==> config.mk <==
export PLATFORM = asap7
export DESIGN_NAME = regfile_wb_arbiter_flat
export DESIGN_NICKNAME = d
export VERILOG_FILES = /design/src/rtl/cpu_pkg.sv /design/src/rtl/regfile_wb_arbiter_if.sv /design/src/rtl/regfile_scoreboard.sv /design/src/rtl/regfile_wb_arbiter.sv /design/src/flat_wrapper.sv
export SDC_FILE = /design/constraint.sdc
export NUM_CORES = 1
export LEC_CHECK = 0
export BUFFER_PORTS_ARGS = -buffer_cell BUFx2_ASAP7_75t_R
export CAP_MARGIN = 20
export CORE_UTILIZATION = 55
export CORNER = WC
export DETAILED_ROUTE_END_ITERATION = 12
export GPL_ROUTABILITY_DRIVEN = 1
export GPL_TIMING_DRIVEN = 1
export PLACE_DENSITY_LB_ADDON = 0.25
export SYNTH_ARGS = -nofsm -noshare
export SYNTH_HDL_FRONTEND = slang
export SYNTH_SLANG_ARGS = --single-unit
==> constraint.sdc <==
# times in ps, capacitances in fF
create_clock -name clk -period 940 [get_ports clk]
set_clock_uncertainty 20 [all_clocks]
set_input_delay 94 -clock clk [delete_from_list [all_inputs] [get_ports clk]]
set_output_delay 94 -clock clk [all_outputs]
set_load 5 [all_outputs]
==> src/rtl/cpu_pkg.sv <==
// Shared CPU constants: register-file addressing and the write-port arbiter state encoding.
package cpu_pkg;
    localparam int REG_ADDR_W = 5;
    localparam int NUM_REGS   = 32;
    localparam logic [REG_ADDR_W-1:0] REG_ZERO = 5'd0;

    typedef logic [REG_ADDR_W-1:0] reg_addr_t;

    typedef enum logic {ARB_IDLE, ARB_HOLD} arb_state_e;
endpackage

==> src/rtl/regfile_wb_arbiter_if.sv <==
// Bundle between the pipeline (WB/ID), the LLU result port and the regfile write port.
interface regfile_wb_arbiter_if #(parameter int DATA_W = 32);
    import cpu_pkg::*;

    logic              wb_we;
    reg_addr_t         wb_rd;
    logic [DATA_W-1:0] wb_data;
    logic              llu_valid;
    reg_addr_t         llu_rd;
    logic [DATA_W-1:0] llu_data;
    logic              llu_ready;
    reg_addr_t         id_rs;
    reg_addr_t         id_rt;
    logic              id_rs_used;
    logic              id_rt_used;
    reg_addr_t         id_rd;
    logic              id_we;
    logic              id_llu;
    logic              id_issue;
    logic              stall_id;
    logic              pipe_hold;
    logic              rf_we;
    reg_addr_t         rf_rw;
    logic [DATA_W-1:0] rf_wdata;

    modport slave (
        input  wb_we, wb_rd, wb_data, llu_valid, llu_rd, llu_data,
        input  id_rs, id_rt, id_rs_used, id_rt_used, id_rd, id_we, id_llu, id_issue,
        output llu_ready, stall_id, pipe_hold, rf_we, rf_rw, rf_wdata
    );

    modport master (
        output wb_we, wb_rd, wb_data, llu_valid, llu_rd, llu_data,
        output id_rs, id_rt, id_rs_used, id_rt_used, id_rd, id_we, id_llu, id_issue,
        input  llu_ready, stall_id, pipe_hold, rf_we, rf_rw, rf_wdata
    );
endinterface

==> src/rtl/regfile_scoreboard.sv <==
// Busy bit per LLU destination register plus the count of LLU ops issued but not yet written back.
module regfile_scoreboard
    import cpu_pkg::*;
#(
    parameter int MAX_OUT = 4,
    parameter int CNT_W   = $clog2(MAX_OUT + 1)
) (
    input  logic             clk,
    input  logic             reset,
    input  logic             set_en,
    input  reg_addr_t        set_rd,
    input  logic             clr_en,
    input  reg_addr_t        clr_rd,
    input  reg_addr_t [2:0]  q_addr,
    output logic      [2:0]  q_busy,
    output logic [CNT_W-1:0] out_cnt
);
    logic [NUM_REGS-1:0] busy, busy_nxt;
    logic [CNT_W-1:0]    cnt_nxt;

    // Clear first so that a same-cycle set of the same register wins.
    always_comb begin
        busy_nxt = busy;
        if (clr_en) busy_nxt[clr_rd] = 1'b0;
        if (set_en) busy_nxt[set_rd] = 1'b1;
        busy_nxt[REG_ZERO] = 1'b0;
    end

    always_comb begin
        cnt_nxt = out_cnt;
        if (set_en && !clr_en) begin
            if (out_cnt != CNT_W'(MAX_OUT)) cnt_nxt = out_cnt + CNT_W'(1);
        end else if (clr_en && !set_en) begin
            if (out_cnt != '0) cnt_nxt = out_cnt - CNT_W'(1);
        end
    end

    always_ff @(posedge clk or negedge reset) begin
        if (!reset) begin
            busy    <= '0;
            out_cnt <= '0;
        end else begin
            busy    <= busy_nxt;
            out_cnt <= cnt_nxt;
        end
    end

    always_comb begin
        for (int i = 0; i < 3; i++) q_busy[i] = busy[q_addr[i]];
    end

`ifndef SYNTHESIS
    // A write-back with nothing outstanding means the LLU and issue logic disagree.
    a_no_underflow: assert property (@(posedge clk) disable iff (!reset)
        !(clr_en && !set_en && out_cnt == '0));
`endif
endmodule

==> src/rtl/regfile_wb_arbiter.sv <==
// Regfile write-port arbiter: WB over LLU, LLU hazard stalls, starvation hold.
// Optional REGFILE_ARB_STATS_EN adds saturating conflict/hold counters.
module regfile_wb_arbiter
    import cpu_pkg::*;
#(
    parameter int DATA_W   = 32,
    parameter int MAX_OUT  = 4,
    parameter int MAX_WAIT = 3
) (
    input logic clk,
    input logic reset,
    regfile_wb_arbiter_if.slave bus
`ifdef REGFILE_ARB_STATS_EN
    ,
    output logic [15:0] stat_conflicts,
    output logic [15:0] stat_holds
`endif
);
    localparam int CNT_W  = $clog2(MAX_OUT + 1);
    localparam int WAIT_W = $clog2(MAX_WAIT + 1);

    logic              wb_win, grant, denied;
    logic              rf_we;
    reg_addr_t         rf_rw;
    logic [DATA_W-1:0] wdata;
    logic              set_en;
    logic [2:0]        q_busy;
    logic [CNT_W-1:0]  out_cnt;
    logic              raw_hit, waw_hit, lim_hit;
    arb_state_e        state, state_nxt;
    logic [WAIT_W-1:0] wait_cnt, wait_nxt;
    logic              pipe_hold;

    // A WB write to r0 is discarded and leaves the port free for the LLU.
    assign wb_win        = bus.wb_we && (bus.wb_rd != REG_ZERO);
    assign grant         = bus.llu_valid && !wb_win;
    assign denied        = bus.llu_valid && wb_win;
    assign bus.llu_ready = !wb_win;

    always_comb begin
        rf_we = 1'b0;
        rf_rw = REG_ZERO;
        wdata = '0;
        if (wb_win) begin
            rf_we = 1'b1;
            rf_rw = bus.wb_rd;
            wdata = bus.wb_data;
        end else if (bus.llu_valid) begin
            rf_we = (bus.llu_rd != REG_ZERO);
            rf_rw = bus.llu_rd;
            wdata = bus.llu_data;
        end
    end

    assign bus.rf_we    = rf_we;
    assign bus.rf_rw    = rf_rw;
    assign bus.rf_wdata = wdata;

    assign set_en = bus.id_issue && bus.id_llu && (bus.id_rd != REG_ZERO);

    regfile_scoreboard #(.MAX_OUT(MAX_OUT), .CNT_W(CNT_W)) u_sb (
        .clk     (clk),
        .reset   (reset),
        .set_en  (set_en),
        .set_rd  (bus.id_rd),
        .clr_en  (grant),
        .clr_rd  (bus.llu_rd),
        .q_addr  ({bus.id_rd, bus.id_rt, bus.id_rs}),
        .q_busy  (q_busy),
        .out_cnt (out_cnt)
    );

    // Busy bits are registered: a grant this cycle unblocks ID only next cycle.
    assign raw_hit = (bus.id_rs_used && (bus.id_rs != REG_ZERO) && q_busy[0])
                  || (bus.id_rt_used && (bus.id_rt != REG_ZERO) && q_busy[1]);
    assign waw_hit = bus.id_we && (bus.id_rd != REG_ZERO) && q_busy[2];
    assign lim_hit = bus.id_llu && (out_cnt == CNT_W'(MAX_OUT));
    assign bus.stall_id = raw_hit || waw_hit || lim_hit;

    always_ff @(posedge clk or negedge reset) begin
        if (!reset) begin
            state    <= ARB_IDLE;
            wait_cnt <= '0;
        end else begin
            state    <= state_nxt;
            wait_cnt <= wait_nxt;
        end
    end

    always_comb begin
        state_nxt = state;
        wait_nxt  = '0;
        pipe_hold = 1'b0;
        if (denied)
            wait_nxt = (wait_cnt == WAIT_W'(MAX_WAIT)) ? wait_cnt : wait_cnt + WAIT_W'(1);
        case (state)
            ARB_IDLE: if (denied && wait_cnt == WAIT_W'(MAX_WAIT - 1)) state_nxt = ARB_HOLD;
            ARB_HOLD: begin
                pipe_hold = 1'b1;
                if (grant) state_nxt = ARB_IDLE;
            end
            default: state_nxt = ARB_IDLE;
        endcase
    end

    assign bus.pipe_hold = pipe_hold;

`ifdef REGFILE_ARB_STATS_EN
    always_ff @(posedge clk or negedge reset) begin
        if (!reset) begin
            stat_conflicts <= '0;
            stat_holds     <= '0;
        end else begin
            if (denied && stat_conflicts != 16'hFFFF)
                stat_conflicts <= stat_conflicts + 16'd1;
            if (state == ARB_IDLE && state_nxt == ARB_HOLD && stat_holds != 16'hFFFF)
                stat_holds <= stat_holds + 16'd1;
        end
    end
`endif
endmodule
==> src/flat_wrapper.sv <==
// flat-port wrapper written by rule: the top's interface ports become plain ports
module regfile_wb_arbiter_flat import cpu_pkg::*;
#(
    parameter int DATA_W   = 32,
    parameter int MAX_OUT  = 4,
    parameter int MAX_WAIT = 3
)
  (clk, reset, bus_wb_we, bus_wb_rd, bus_wb_data, bus_llu_valid, bus_llu_rd, bus_llu_data, bus_id_rs, bus_id_rt, bus_id_rs_used, bus_id_rt_used, bus_id_rd, bus_id_we, bus_id_llu, bus_id_issue, bus_llu_ready, bus_stall_id, bus_pipe_hold, bus_rf_we, bus_rf_rw, bus_rf_wdata);
  regfile_wb_arbiter_if #(.DATA_W(DATA_W)) bus_i ();
  input logic clk;
  input logic reset;
  input wire logic [$bits(bus_i.wb_we)-1:0] bus_wb_we;
  input wire logic [$bits(bus_i.wb_rd)-1:0] bus_wb_rd;
  input wire logic [$bits(bus_i.wb_data)-1:0] bus_wb_data;
  input wire logic [$bits(bus_i.llu_valid)-1:0] bus_llu_valid;
  input wire logic [$bits(bus_i.llu_rd)-1:0] bus_llu_rd;
  input wire logic [$bits(bus_i.llu_data)-1:0] bus_llu_data;
  input wire logic [$bits(bus_i.id_rs)-1:0] bus_id_rs;
  input wire logic [$bits(bus_i.id_rt)-1:0] bus_id_rt;
  input wire logic [$bits(bus_i.id_rs_used)-1:0] bus_id_rs_used;
  input wire logic [$bits(bus_i.id_rt_used)-1:0] bus_id_rt_used;
  input wire logic [$bits(bus_i.id_rd)-1:0] bus_id_rd;
  input wire logic [$bits(bus_i.id_we)-1:0] bus_id_we;
  input wire logic [$bits(bus_i.id_llu)-1:0] bus_id_llu;
  input wire logic [$bits(bus_i.id_issue)-1:0] bus_id_issue;
  output wire logic [$bits(bus_i.llu_ready)-1:0] bus_llu_ready;
  output wire logic [$bits(bus_i.stall_id)-1:0] bus_stall_id;
  output wire logic [$bits(bus_i.pipe_hold)-1:0] bus_pipe_hold;
  output wire logic [$bits(bus_i.rf_we)-1:0] bus_rf_we;
  output wire logic [$bits(bus_i.rf_rw)-1:0] bus_rf_rw;
  output wire logic [$bits(bus_i.rf_wdata)-1:0] bus_rf_wdata;
  assign bus_i.wb_we = bus_wb_we;
  assign bus_i.wb_rd = bus_wb_rd;
  assign bus_i.wb_data = bus_wb_data;
  assign bus_i.llu_valid = bus_llu_valid;
  assign bus_i.llu_rd = bus_llu_rd;
  assign bus_i.llu_data = bus_llu_data;
  assign bus_i.id_rs = bus_id_rs;
  assign bus_i.id_rt = bus_id_rt;
  assign bus_i.id_rs_used = bus_id_rs_used;
  assign bus_i.id_rt_used = bus_id_rt_used;
  assign bus_i.id_rd = bus_id_rd;
  assign bus_i.id_we = bus_id_we;
  assign bus_i.id_llu = bus_id_llu;
  assign bus_i.id_issue = bus_id_issue;
  assign bus_llu_ready = bus_i.llu_ready;
  assign bus_stall_id = bus_i.stall_id;
  assign bus_pipe_hold = bus_i.pipe_hold;
  assign bus_rf_we = bus_i.rf_we;
  assign bus_rf_rw = bus_i.rf_rw;
  assign bus_rf_wdata = bus_i.rf_wdata;
  regfile_wb_arbiter #(.DATA_W(DATA_W), .MAX_OUT(MAX_OUT), .MAX_WAIT(MAX_WAIT)) u_core (.clk(clk), .reset(reset), .bus(bus_i));
endmodule
==> impl_metrics.py, run 1 <==
metrics = {
    "status": {
        "status": "completed",
    },
    "floorplanning": {
        "core_area_um2": 95.5,
        "io_pins": 139,
        "num_rows": 36,
        "dieArea_um2": 141,
        "die_h_um": 11.9,
        "initial_core_util_pct": 55.9,
        "die-width_um": 11.9,
    },
    "sta": {
        "fmax_mhz": 1500,
        "grt_setup_unrepaired": "false",
        "relSlewSlack_pct": 21.9,
        "slew_viol_final": 0,
        "finalSetupViolCount": 0,
        "whs_ps": 30.1,
        "period_needed_ps": 667,
        "setup_tns_ps": 0,
        "period_share_pct": 70.9,
        "finalHoldViolations": 0,
        "fin_ws_ps": 273,
        "worst_pin_slew_ps": 250,
    },
    "logic_synthesis": {
        "netlist_area_um2": 53.4,
        "synthAdderAreaFrac_pct": 0.382,
        "ys.flop_type": "DFFASRHQNx1",
        "synthesis.instances": 475,
        "synth_xor_area_share_pct": 0.901,
        "yosysUniqueCellTypes": 36,
        "synthTopCellsByCount": "AO21x1, AND3x1, INVx1, NAND2x1, DFFASRHQNx1",
        "synth_comb_area_leader": "compound AO/OA/AOI/OAI gates",
        "yosys_warnings": 1,
        "avgSynthCellArea_um2": 0.112,
        "synth-simple-area-share_pct": 27.5,
        "ys_seq_area_share_pct": 26.3,
        "synth.most_common_cell": "AO21x1",
        "ys_ff_latch": 37,
        "synth_compound_gate_area_share_pct": 34.1,
        "async_flop_share_pct": 100,
        "synth_area_leaders": "DFFASRHQNx1, AO21x1, AND3x1, NAND2x1, OA211x2",
        "synth.top_cell.area_share_pct": 26.3,
        "yosysTopAreaCell": "DFFASRHQNx1",
    },
    "setup_path": {
        "setup.worst_path.end": "bus_stall_id",
        "worstPathCellList": "NOR2x1 -> AO21x1 -> AO222x2 -> OA211x2 -> OA211x2 -> OR4x1 -> BUFx2",
        "crit_path_max_incr_delay_ps": 130,
        "crit_start": "u_core.u_sb.busy[16]$_DFF_PN0_",
        "reg2reg_from": "u_core.u_sb.out_cnt[1]$_DFFE_PN0P_",
        "r2r_setup_slack_ps": 493,
        "crit_path_top_delay_cell": "DFFASRHQNx1",
        "cpMostUsedCell": "OA211x2",
        "critical_path_class": "register to output port",
        "critPathLaunchType": "register",
        "reg2reg_depth": 7,
        "arrival_ps": 553,
        "cp_max_fo": 4,
        "endpoint_kind": "output port",
        "critical_path_required_ps": 826,
        "r2r_end": "u_core.u_sb.out_cnt[2]$_DFFE_PN0P_",
    },
    "grt": {
        "grt_pass1_vias": 4859,
        "grt_max_degree": 47,
        "grt_usage_pct": 12.8,
        "grt_overflow": 0,
        "grt_pass1_wl_um": 2320,
    },
    "pwr": {
        "p_per_area_nw_per_um2": 2220,
        "switching_share_pct": 41.8,
        "combPwrFrac_pct": 48.9,
        "peakVddDrop_v": 0.000778,
        "p_switching_mw": 0.0597,
        "leakage_nw": 605,
        "internal_power_mw": 0.0827,
        "seq_power_share_pct": 37.6,
        "p_clk_share_pct": 13.5,
    },
    "clock_tree": {
        "cts_buffer_depth": 2,
        "clkTransAtPathRegs_ps": 62,
        "root_buffer": "BUFx2",
        "cts_sinks": 37,
        "ctsResizeCount": 0,
        "cts_setup_buffers": 0,
        "cts_max_level": 2,
        "cts_buffers": 5,
        "cts_tree": "built",
        "clk_latency_ps": 83,
        "hold_buffers": 0,
    },
    "place": {
        "dpl.hpwl_um": 1200,
        "gp_congestion": 0.622,
        "pre_cts_slack_ps": 235,
        "io_buffers": 138,
    },
    "cells_and_area": {
        "antennaDiodeCount": 0,
        "nFillCells": 570,
        "final_util_pct": 67.5,
        "multi_input_area_um2": 33.6,
        "fin_nets": 712,
        "drive_gt1_share_pct": 35.5,
        "syn_to_final_growth_pct": 20.7,
        "seq_area_um2": 14.0,
    },
    "detailed_routing": {
        "avgViaCountPerCell": 7.56,
        "drt_iter0_drc": 176,
        "wire_per_inst_um": 2.15,
        "finalWirelength_um": 1480,
        "route.vias.total": 5186,
        "drc": 0,
        "drt-pass1-iter-count": 4,
        "postRouteAntennaNets": 0,
    },
    "flow_run": {
        "drv_cap": 0,
    },
    "hold_path": {
        "hp-class": "input port to async pin",
    },
}
[power groups by stage]
stage / logic [mW] / clock network, mW / registers, mW
finish: 0.0700 / 0.0193 / 0.0538
global route: 0.0730 / 0.0203 / 0.0545
CTS: 0.0695 / 0.0193 / 0.0537
detailed placement: 0.0693 / 0 / 0.0547
global placement: 0.0681 / 0 / 0.0544
floorplan: 0.0567 / 0 / 0.0525
[sequential cells by signal (all words and copies together), names as in the netlist]
name / flops
u_core.state: 1
u_core.u_sb.busy: 31
u_core.u_sb.out_cnt: 3
u_core.wait_cnt: 2
[metrics by stage]
step | total power [mW] | cell area (um2) | instances
after detailed placement | 0.124 | 63.8 | 678
after global placement | 0.122 | 63.8 | 678
after floorplan | 0.109 | 55.0 | 511
final | 0.143 | 64.5 | 686
after global routing | 0.148 | 64.5 | 686
after CTS | 0.142 | 64.5 | 686
[kinds of logic (layout without fill, tap and decap cells)]
family,after synthesis,in the layout
xor+xnor,3,3
compound gates,174,174
flops,37,37
fa+ha+maj,1,1
simple gates,163,163
other cells,1,37
buf+inv,96,199
[worst min-delay path by stage]
stage	cells after the start	end	startpoint
2_1_floorplan	0	u_core.state$_DFF_PN0_	reset
3_3_place_gp	2	u_core.u_sb.busy[12]$_DFF_PN0_	u_core.u_sb.busy[12]$_DFF_PN0_
3_5_place_dp	2	u_core.u_sb.busy[12]$_DFF_PN0_	u_core.u_sb.busy[12]$_DFF_PN0_
4_1_cts	1	u_core.u_sb.busy[18]$_DFF_PN0_	reset
5_1_grt	1	u_core.u_sb.busy[18]$_DFF_PN0_	reset
6_report	1	u_core.u_sb.busy[18]$_DFF_PN0_	reset
[area by class of cell]
class                   count  share of cell area (%)
well taps                  72                    3.26
repair buffers            139                    15.7
inverters                  52                    3.64
flip-flops and latches     37                    21.8
clock inverters             3                   0.407
tie cells                  37                    2.51
clock buffers               5                   0.565
multi-input cells         341                    52.1
[cells in the final DEF, fill, tap and decap left out, types with 3 or more instances in the layout]
master / count
BUFx2: 144
AO21x1: 82
AND3x1: 53
NAND2x1: 50
INVx1: 50
DFFASRHQNx1: 37
TIEHIx1: 37
OA211x2: 31
AOI21x1: 18
OA21x2: 14
AND2x2: 13
OR3x1: 12
NOR2x1: 11
AND4x1: 11
AO32x1: 10
OAI21x1: 7
OR4x1: 5
OR5x1: 3
OR2x2: 3
[critical path, delay by kind of cell (launching register included)]
kind / cells / cell delay [ps]
AO/OA/AOI/OAI: 4 / 209
flip-flops: 1 / 130
AND/OR/NAND/NOR: 2 / 86
buffers and inverters: 1 / 44
[layer usage]
layer	track usage, %	vias up	wire (um)
M3	25.6	467	717
M6	0	0	0
M7	0	-	0
M4	6.46	105	233
M1	-	1917	-
M5	4.52	4	81
M2	26.6	2693	441
No activity file was read; power rests on OpenSTA's default activity.
==> run 2, diff against run 1 <==
--- a/config.mk
+++ b/config.mk
@@ -7,7 +7,7 @@
 export LEC_CHECK = 0
 export BUFFER_PORTS_ARGS = -buffer_cell BUFx2_ASAP7_75t_R
 export CAP_MARGIN = 20
-export CORE_UTILIZATION = 55
+export CORE_UTILIZATION = 48
 export CORNER = WC
 export DETAILED_ROUTE_END_ITERATION = 12
 export GPL_ROUTABILITY_DRIVEN = 1
==> constraint.sdc (replaced) <==
# times in ps, capacitances in fF
create_clock -name clk -period 580 [get_ports clk]
set_clock_uncertainty 20 [all_clocks]
set_input_delay 58 -clock clk [delete_from_list [all_inputs] [get_ports clk]]
set_output_delay 58 -clock clk [all_outputs]
set_load 5 [all_outputs]
==> run 2 against run 1 <==
Net effect: the run now ends with setup timing unresolved; critical path depth stayed put; flip-flop and latch count stayed put; combinational power is 76% higher; sequential share of layout area is 0.73 points lower; global-route usage is 1.6 points lower; cell area is 3.5% higher; first-iteration DRC count is 28% lower; final cell count is 4.1% higher; setup slack worse by 290 ps; critical path type unchanged.
==> impl_metrics.py, run 2 (synthesis results as in run 1) <==
metrics = {
    "place": {
        "dp_cells": 696,
        "postPlaceCellArea_um2": 65.0,
        "dpl.hpwl_um": 1220,
        "io_buffers": 138,
        "pre_cts_slack_ps": 35.8,
        "gp_congestion": 0.644,
    },
    "sta": {
        "setup_tns_ps": -17.8,
        "finalHoldViolations": 0,
        "fin_ws_ps": -17.8,
        "period_needed_ps": 598,
        "period_share_pct": 103,
        "worst_pin_slew_ps": 255,
        "grt_setup_unrepaired": "true",
        "finalSetupViolCount": 1,
        "relSlewSlack_pct": 20.4,
        "fmax_mhz": 1670,
        "whs_ps": 11.3,
        "slew_viol_final": 0,
    },
    "clock_tree": {
        "cts_sinks": 37,
        "clkTransAtPathRegs_ps": 59,
        "root_buffer": "BUFx2",
        "cts_buffers": 5,
        "cts_buffer_depth": 2,
        "clk_latency_ps": 79,
        "cts_max_level": 2,
        "cts_tree": "built",
    },
    "setup_path": {
        "r2r_end": "u_core.u_sb.out_cnt[2]$_DFFE_PN0P_",
        "cpLargestDelayFamily": "compound AO/OA/AOI/OAI gates",
        "crit_path_max_incr_delay_ps": 128,
        "critPathLaunchType": "register",
        "reg2reg_depth": 7,
        "cpMostUsedCell": "OR4x1",
        "critical_path_required_ps": 502,
        "critical_path_class": "register to output port",
        "cp_max_fo": 4,
        "endpoint_kind": "output port",
        "worstPathCellList": "NAND2x1 -> OA211x2 -> OA21x2 -> OR4x1 -> OA31x2 -> OR4x1 -> BUFx3",
        "crit_path_top_delay_cell": "DFFASRHQNx1",
        "arrival_ps": 520,
        "reg2reg_from": "u_core.u_sb.out_cnt[1]$_DFFE_PN0P_",
        "r2r_setup_slack_ps": 144,
        "crit_buf_inv": 1,
    },
    "cells_and_area": {
        "top_regs": "u_core.u_sb.busy x31, u_core.u_sb.out_cnt x3, u_core.wait_cnt x2",
        "largest_reg_flops": 31,
        "top_register": "u_core.u_sb.busy",
        "antennaDiodeCount": 0,
        "mostFrequentLayoutCell": "BUFx2",
        "drive_gt1_share_pct": 38.1,
        "final_cell_mix": "BUFx2, AO21x1, AND3x1",
        "fin_cells": 714,
        "syn_to_final_growth_pct": 24.9,
        "nFillCells": 632,
        "fin_nets": 736,
        "fin_area_um2": 66.7,
    },
    "hold_path": {
        "hp-class": "input port to register",
        "min_path_cells": 3,
        "min-delay-start": "bus_id_issue",
        "worstHoldEndpoint": "u_core.u_sb.busy[4]$_DFF_PN0_",
    },
    "pwr": {
        "leakage_nw": 645,
        "peakVddDrop_v": 0.00176,
        "p_per_area_nw_per_um2": 3690,
    },
    "grt": {
        "grt_usage_pct": 11.3,
        "grt_pass1_wl_um": 2370,
        "grt_overflow": 0,
        "grt_pass1_vias": 4804,
        "grt_max_degree": 38,
    },
    "detailed_routing": {
        "finalWirelength_um": 1520,
        "drt_iter0_drc": 127,
        "wire_per_inst_um": 2.13,
        "drc": 0,
        "postRouteAntennaNets": 0,
        "drt-pass1-iter-count": 4,
        "avgViaCountPerCell": 7.38,
        "route.vias.total": 5270,
    },
    "floorplanning": {
        "core_area_um2": 107,
        "dieArea_um2": 157,
        "die_h_um": 12.5,
        "io_pins": 139,
        "num_rows": 38,
        "die-width_um": 12.5,
        "initial_core_util_pct": 49.7,
    },
    "status": {
        "failed_checks": "setup timing",
        "status": "complete, but fails checks",
    },
    "flow_run": {
        "drv_cap": 0,
    },
}
-- run 2: changes by cell type in the layout (fill, tap and decap cells not counted), sizes merged --
| cell | previous run | this run |
|---|---|---|
| BUF | 144 | 170 |
| INV | 55 | 53 |
-- run 2: metrics by stage --
| step | util, % | power [mW] |
|---|---|---|
| after floorplan | - | 0.177 |
| after CTS | 62.0 | 0.245 |
| after global routing | 62.1 | 0.254 |
| final | 62.1 | 0.246 |
| after global placement | 60.5 | 0.202 |
| after detailed placement | 60.5 | 0.204 |
-- run 2: area by class of cell --
cell class	count	area, um2	share of cell area, %
clock buffer	7	0.744	1.11
tap	76	2.22	3.32
tie	37	1.62	2.43
timing repair buffer	163	12.0	18.0
clock inverter	1	0.102	0.153
multi-input combinational	341	33.6	50.4
inverter	52	2.36	3.54
sequential	37	14.0	21.0
-- run 2: timing repair --
item / in CTS / in global routing
setup buffers: 9 / 0
endpoints found under the setup margin: 1 / 1
endpoints found under the hold margin: 0 / 8
pin swaps: 2 / 0
hold buffers: 0 / 1
gates resized for setup: 1 / 2
-- run 2: report_power, final --
part           leakage [nW]  total, mW  internal [mW]  switching (mW)
combinational           536      0.123         0.0594          0.0629
clock                  14.0     0.0391         0.0180          0.0210
sequential             94.6     0.0842         0.0700          0.0140
total                   645      0.246          0.148          0.0980
-- run 2: how the worst max path moves through the flow --
stage                                               from                                  to  slack [ps]  cells after the start
final                     u_core.u_sb.busy[31]$_DFF_PN0_                        bus_stall_id         -18                      7
after global routing       u_core.u_sb.busy[3]$_DFF_PN0_                        bus_stall_id         -31                      8
after CTS                  u_core.u_sb.busy[3]$_DFF_PN0_                        bus_stall_id         -15                      8
after detailed placement                    bus_id_rd[0]                        bus_stall_id          36                      9
after global placement                      bus_id_rd[0]                        bus_stall_id          42                      9
after floorplan                             bus_id_rd[0]  u_core.u_sb.out_cnt[2]$_DFFE_PN0P_          38                     11
-- run 2: routing by layer --
metal,vias up,global-route usage [%],routed length (um)
M3,485,21.6,719
M5,0,3.99,80
M7,-,0,0
M2,2724,24.1,488
M1,1965,-,-
M6,0,0,0
M4,96,5.58,234
-- run 2: worst min-delay path, delay by kind of cell --
family | cells | cell delay [ps]
simple gates | 1 | 29
buf+inv | 1 | 28
compound gates | 1 | 31
==> run 3, diff against run 2 <==
==> constraint.sdc (replaced) <==
# times in ps, capacitances in fF
create_clock -name clk -period 540 [get_ports clk]
set_clock_uncertainty 20 [all_clocks]
set_input_delay 54 -clock clk [delete_from_list [all_inputs] [get_ports clk]]
set_output_delay 54 -clock clk [all_outputs]
set_load 5 [all_outputs]
==> run 3 against run 2 <==
Net effect: the flow still finishes with violations (setup timing); critical path depth did not move; clock power grew 6.1%; sequential share of layout area is 0.22 points lower; sequential power is 8.4% higher; power up 7.6%; register-to-register slack got worse by 42 ps; first-iteration DRC count down 7.9%; cell area rose by 1.1%; setup slack worse by 33 ps; combinational power rose by 7%; flip-flop and latch count is the same; critical path type unchanged.
==> impl_metrics.py, run 3 (synthesis results as in run 1) <==
metrics = {
    "status": {
        "status": "complete, but fails checks",
        "failed_checks": "setup timing",
    },
    "detailed_routing": {
        "routed.top_layer": "M5",
        "postRouteAntennaNets": 0,
        "m2_length_um": 507,
        "route.vias.total": 5206,
        "avgViaCountPerCell": 7.21,
        "drt_iter0_drc": 117,
        "drt-pass1-iter-count": 4,
        "drc": 0,
        "dr_wl_m4_um": 208,
        "wire_per_inst_um": 2.10,
        "finalWirelength_um": 1520,
        "routed-wl-m3_um": 731,
    },
    "setup_path": {
        "crit_buf_inv": 1,
        "arrival_ps": 517,
        "crit_path_max_incr_delay_ps": 131,
        "critical_path_class": "register to output port",
        "crit_path_top_delay_cell": "DFFASRHQNx1",
        "cpLargestDelayFamily": "compound AO/OA/AOI/OAI gates",
        "worstPathCellList": "NAND2x1 -> OA211x2 -> OA21x2 -> OR4x1 -> OA31x2 -> OR4x1 -> BUFx3",
        "critical_path_required_ps": 466,
        "r2r_setup_slack_ps": 102,
        "cp_max_fo": 4,
        "cpMostUsedCell": "OR4x1",
        "critPathLaunchType": "register",
        "endpoint_kind": "output port",
    },
    "clock_tree": {
        "root_buffer": "BUFx2",
        "cts_max_level": 2,
        "clkTransAtPathRegs_ps": 61,
        "cts_tree": "built",
        "cts_buffer_depth": 2,
        "cts_sinks": 37,
        "clk_latency_ps": 77,
        "cts_buffers": 5,
    },
    "sta": {
        "period_needed_ps": 591,
        "relSlewSlack_pct": 17.1,
        "fmax_mhz": 1690,
        "finalHoldViolations": 0,
        "finalSetupViolCount": 1,
        "period_share_pct": 109,
        "worst_pin_slew_ps": 265,
        "fin_ws_ps": -50.6,
        "slew_viol_final": 0,
        "whs_ps": 6.43,
        "grt_setup_unrepaired": "true",
    },
    "place": {
        "dpl.hpwl_um": 1220,
        "dp_cells": 707,
        "io_buffers": 138,
        "postPlaceCellArea_um2": 66.0,
        "gp_congestion": 0.620,
    },
    "cells_and_area": {
        "final_cell_mix": "BUFx2, AO21x1, AND3x1",
        "fin_nets": 744,
        "top_register": "u_core.u_sb.busy",
        "antennaDiodeCount": 0,
        "nFillCells": 638,
        "syn_to_final_growth_pct": 26.2,
        "drive_gt1_share_pct": 38.9,
        "fin_area_um2": 67.4,
        "mostFrequentLayoutCell": "BUFx2",
        "largest_reg_flops": 31,
        "top_regs": "u_core.u_sb.busy x31, u_core.u_sb.out_cnt x3, u_core.wait_cnt x2",
        "fin_cells": 722,
        "final_util_pct": 62.7,
    },
    "floorplanning": {
        "num_rows": 38,
        "initial_core_util_pct": 49.7,
        "die_h_um": 12.5,
        "core_area_um2": 107,
        "die-width_um": 12.5,
        "dieArea_um2": 157,
        "io_pins": 139,
    },
    "pwr": {
        "p_per_area_nw_per_um2": 3930,
        "peakVddDrop_v": 0.00168,
        "leakage_nw": 657,
    },
    "grt": {
        "grt_overflow": 0,
        "grt_pass1_wl_um": 2340,
        "grt_max_degree": 46,
        "grt_pass1_vias": 4725,
        "grt_usage_pct": 11.2,
    },
    "hold_path": {
        "hp-class": "input port to register",
    },
    "flow_run": {
        "drv_cap": 0,
    },
}
[run 3: where the power goes]
part | internal [mW] | switching, mW
Sequential | 0.0752 | 0.0160
Clock | 0.0194 | 0.0221
Combinational | 0.0644 | 0.0671
[run 3: worst reg2reg max path, stage delays in order, from the launching register on]
cell	delay, ps
DFFASRHQNx1	127
INVx1	38
FAx1	64
INVx1	34
AO21x1	38
OR3x1	50
OAI21x1	14
AO21x1	35
[run 3: repair_timing]
item	in CTS	in global routing
setup buffers	3	3
hold endpoints to repair	22	0
setup endpoints to repair	1	1
hold buffers	1	0
gates cloned	0	0
pin swaps	9	2
gates resized for setup	3	1
[run 3: path summary, 6_finish.rpt]
path / cells past startpoint / startpoint / to
setup / recovery: 7 / u_core.u_sb.busy[31]$_DFF_PN0_ / bus_stall_id
min in group asynchronous: 2 / reset / u_core.u_sb.busy[18]$_DFF_PN0_
hold reg to reg: 2 / u_core.u_sb.busy[25]$_DFF_PN0_ / u_core.u_sb.busy[25]$_DFF_PN0_
hold / removal: 3 / bus_id_issue / u_core.u_sb.busy[4]$_DFF_PN0_
max in group asynchronous: 2 / reset / u_core.u_sb.busy[25]$_DFF_PN0_
setup reg to reg: 7 / u_core.u_sb.out_cnt[1]$_DFFE_PN0P_ / u_core.u_sb.out_cnt[2]$_DFFE_PN0P_
[run 3: cell type report]
class / count / area, um2 / area share (%)
well taps: 76 / 2.22 / 3.29
inverters: 52 / 2.36 / 3.50
clock inverters: 1 / 0.102 / 0.151
clock buffers: 7 / 0.744 / 1.10
repair buffers: 171 / 12.7 / 18.9
tie cells: 37 / 1.62 / 2.40
multi-input cells: 341 / 33.6 / 49.8
flip-flops and latches: 37 / 14.0 / 20.8
[run 3: routing by layer]
metal,vias up,global-route usage [%]
M7,-,0
M2,2733,24.4
M6,0,0
M5,0,3.81
M4,70,5.38
M1,1981,-
M3,422,21.6
[run 3: stage by stage]
stage	power, mW	setup TNS (ps)	setup WS [ps]
after floorplan	0.190	0	1.82
after global placement	0.219	0	14.2
after detailed placement	0.221	0	11.0
after CTS	0.263	-48.4	-48.4
after global routing	0.274	-63.0	-63.0
final	0.265	-50.6	-50.6
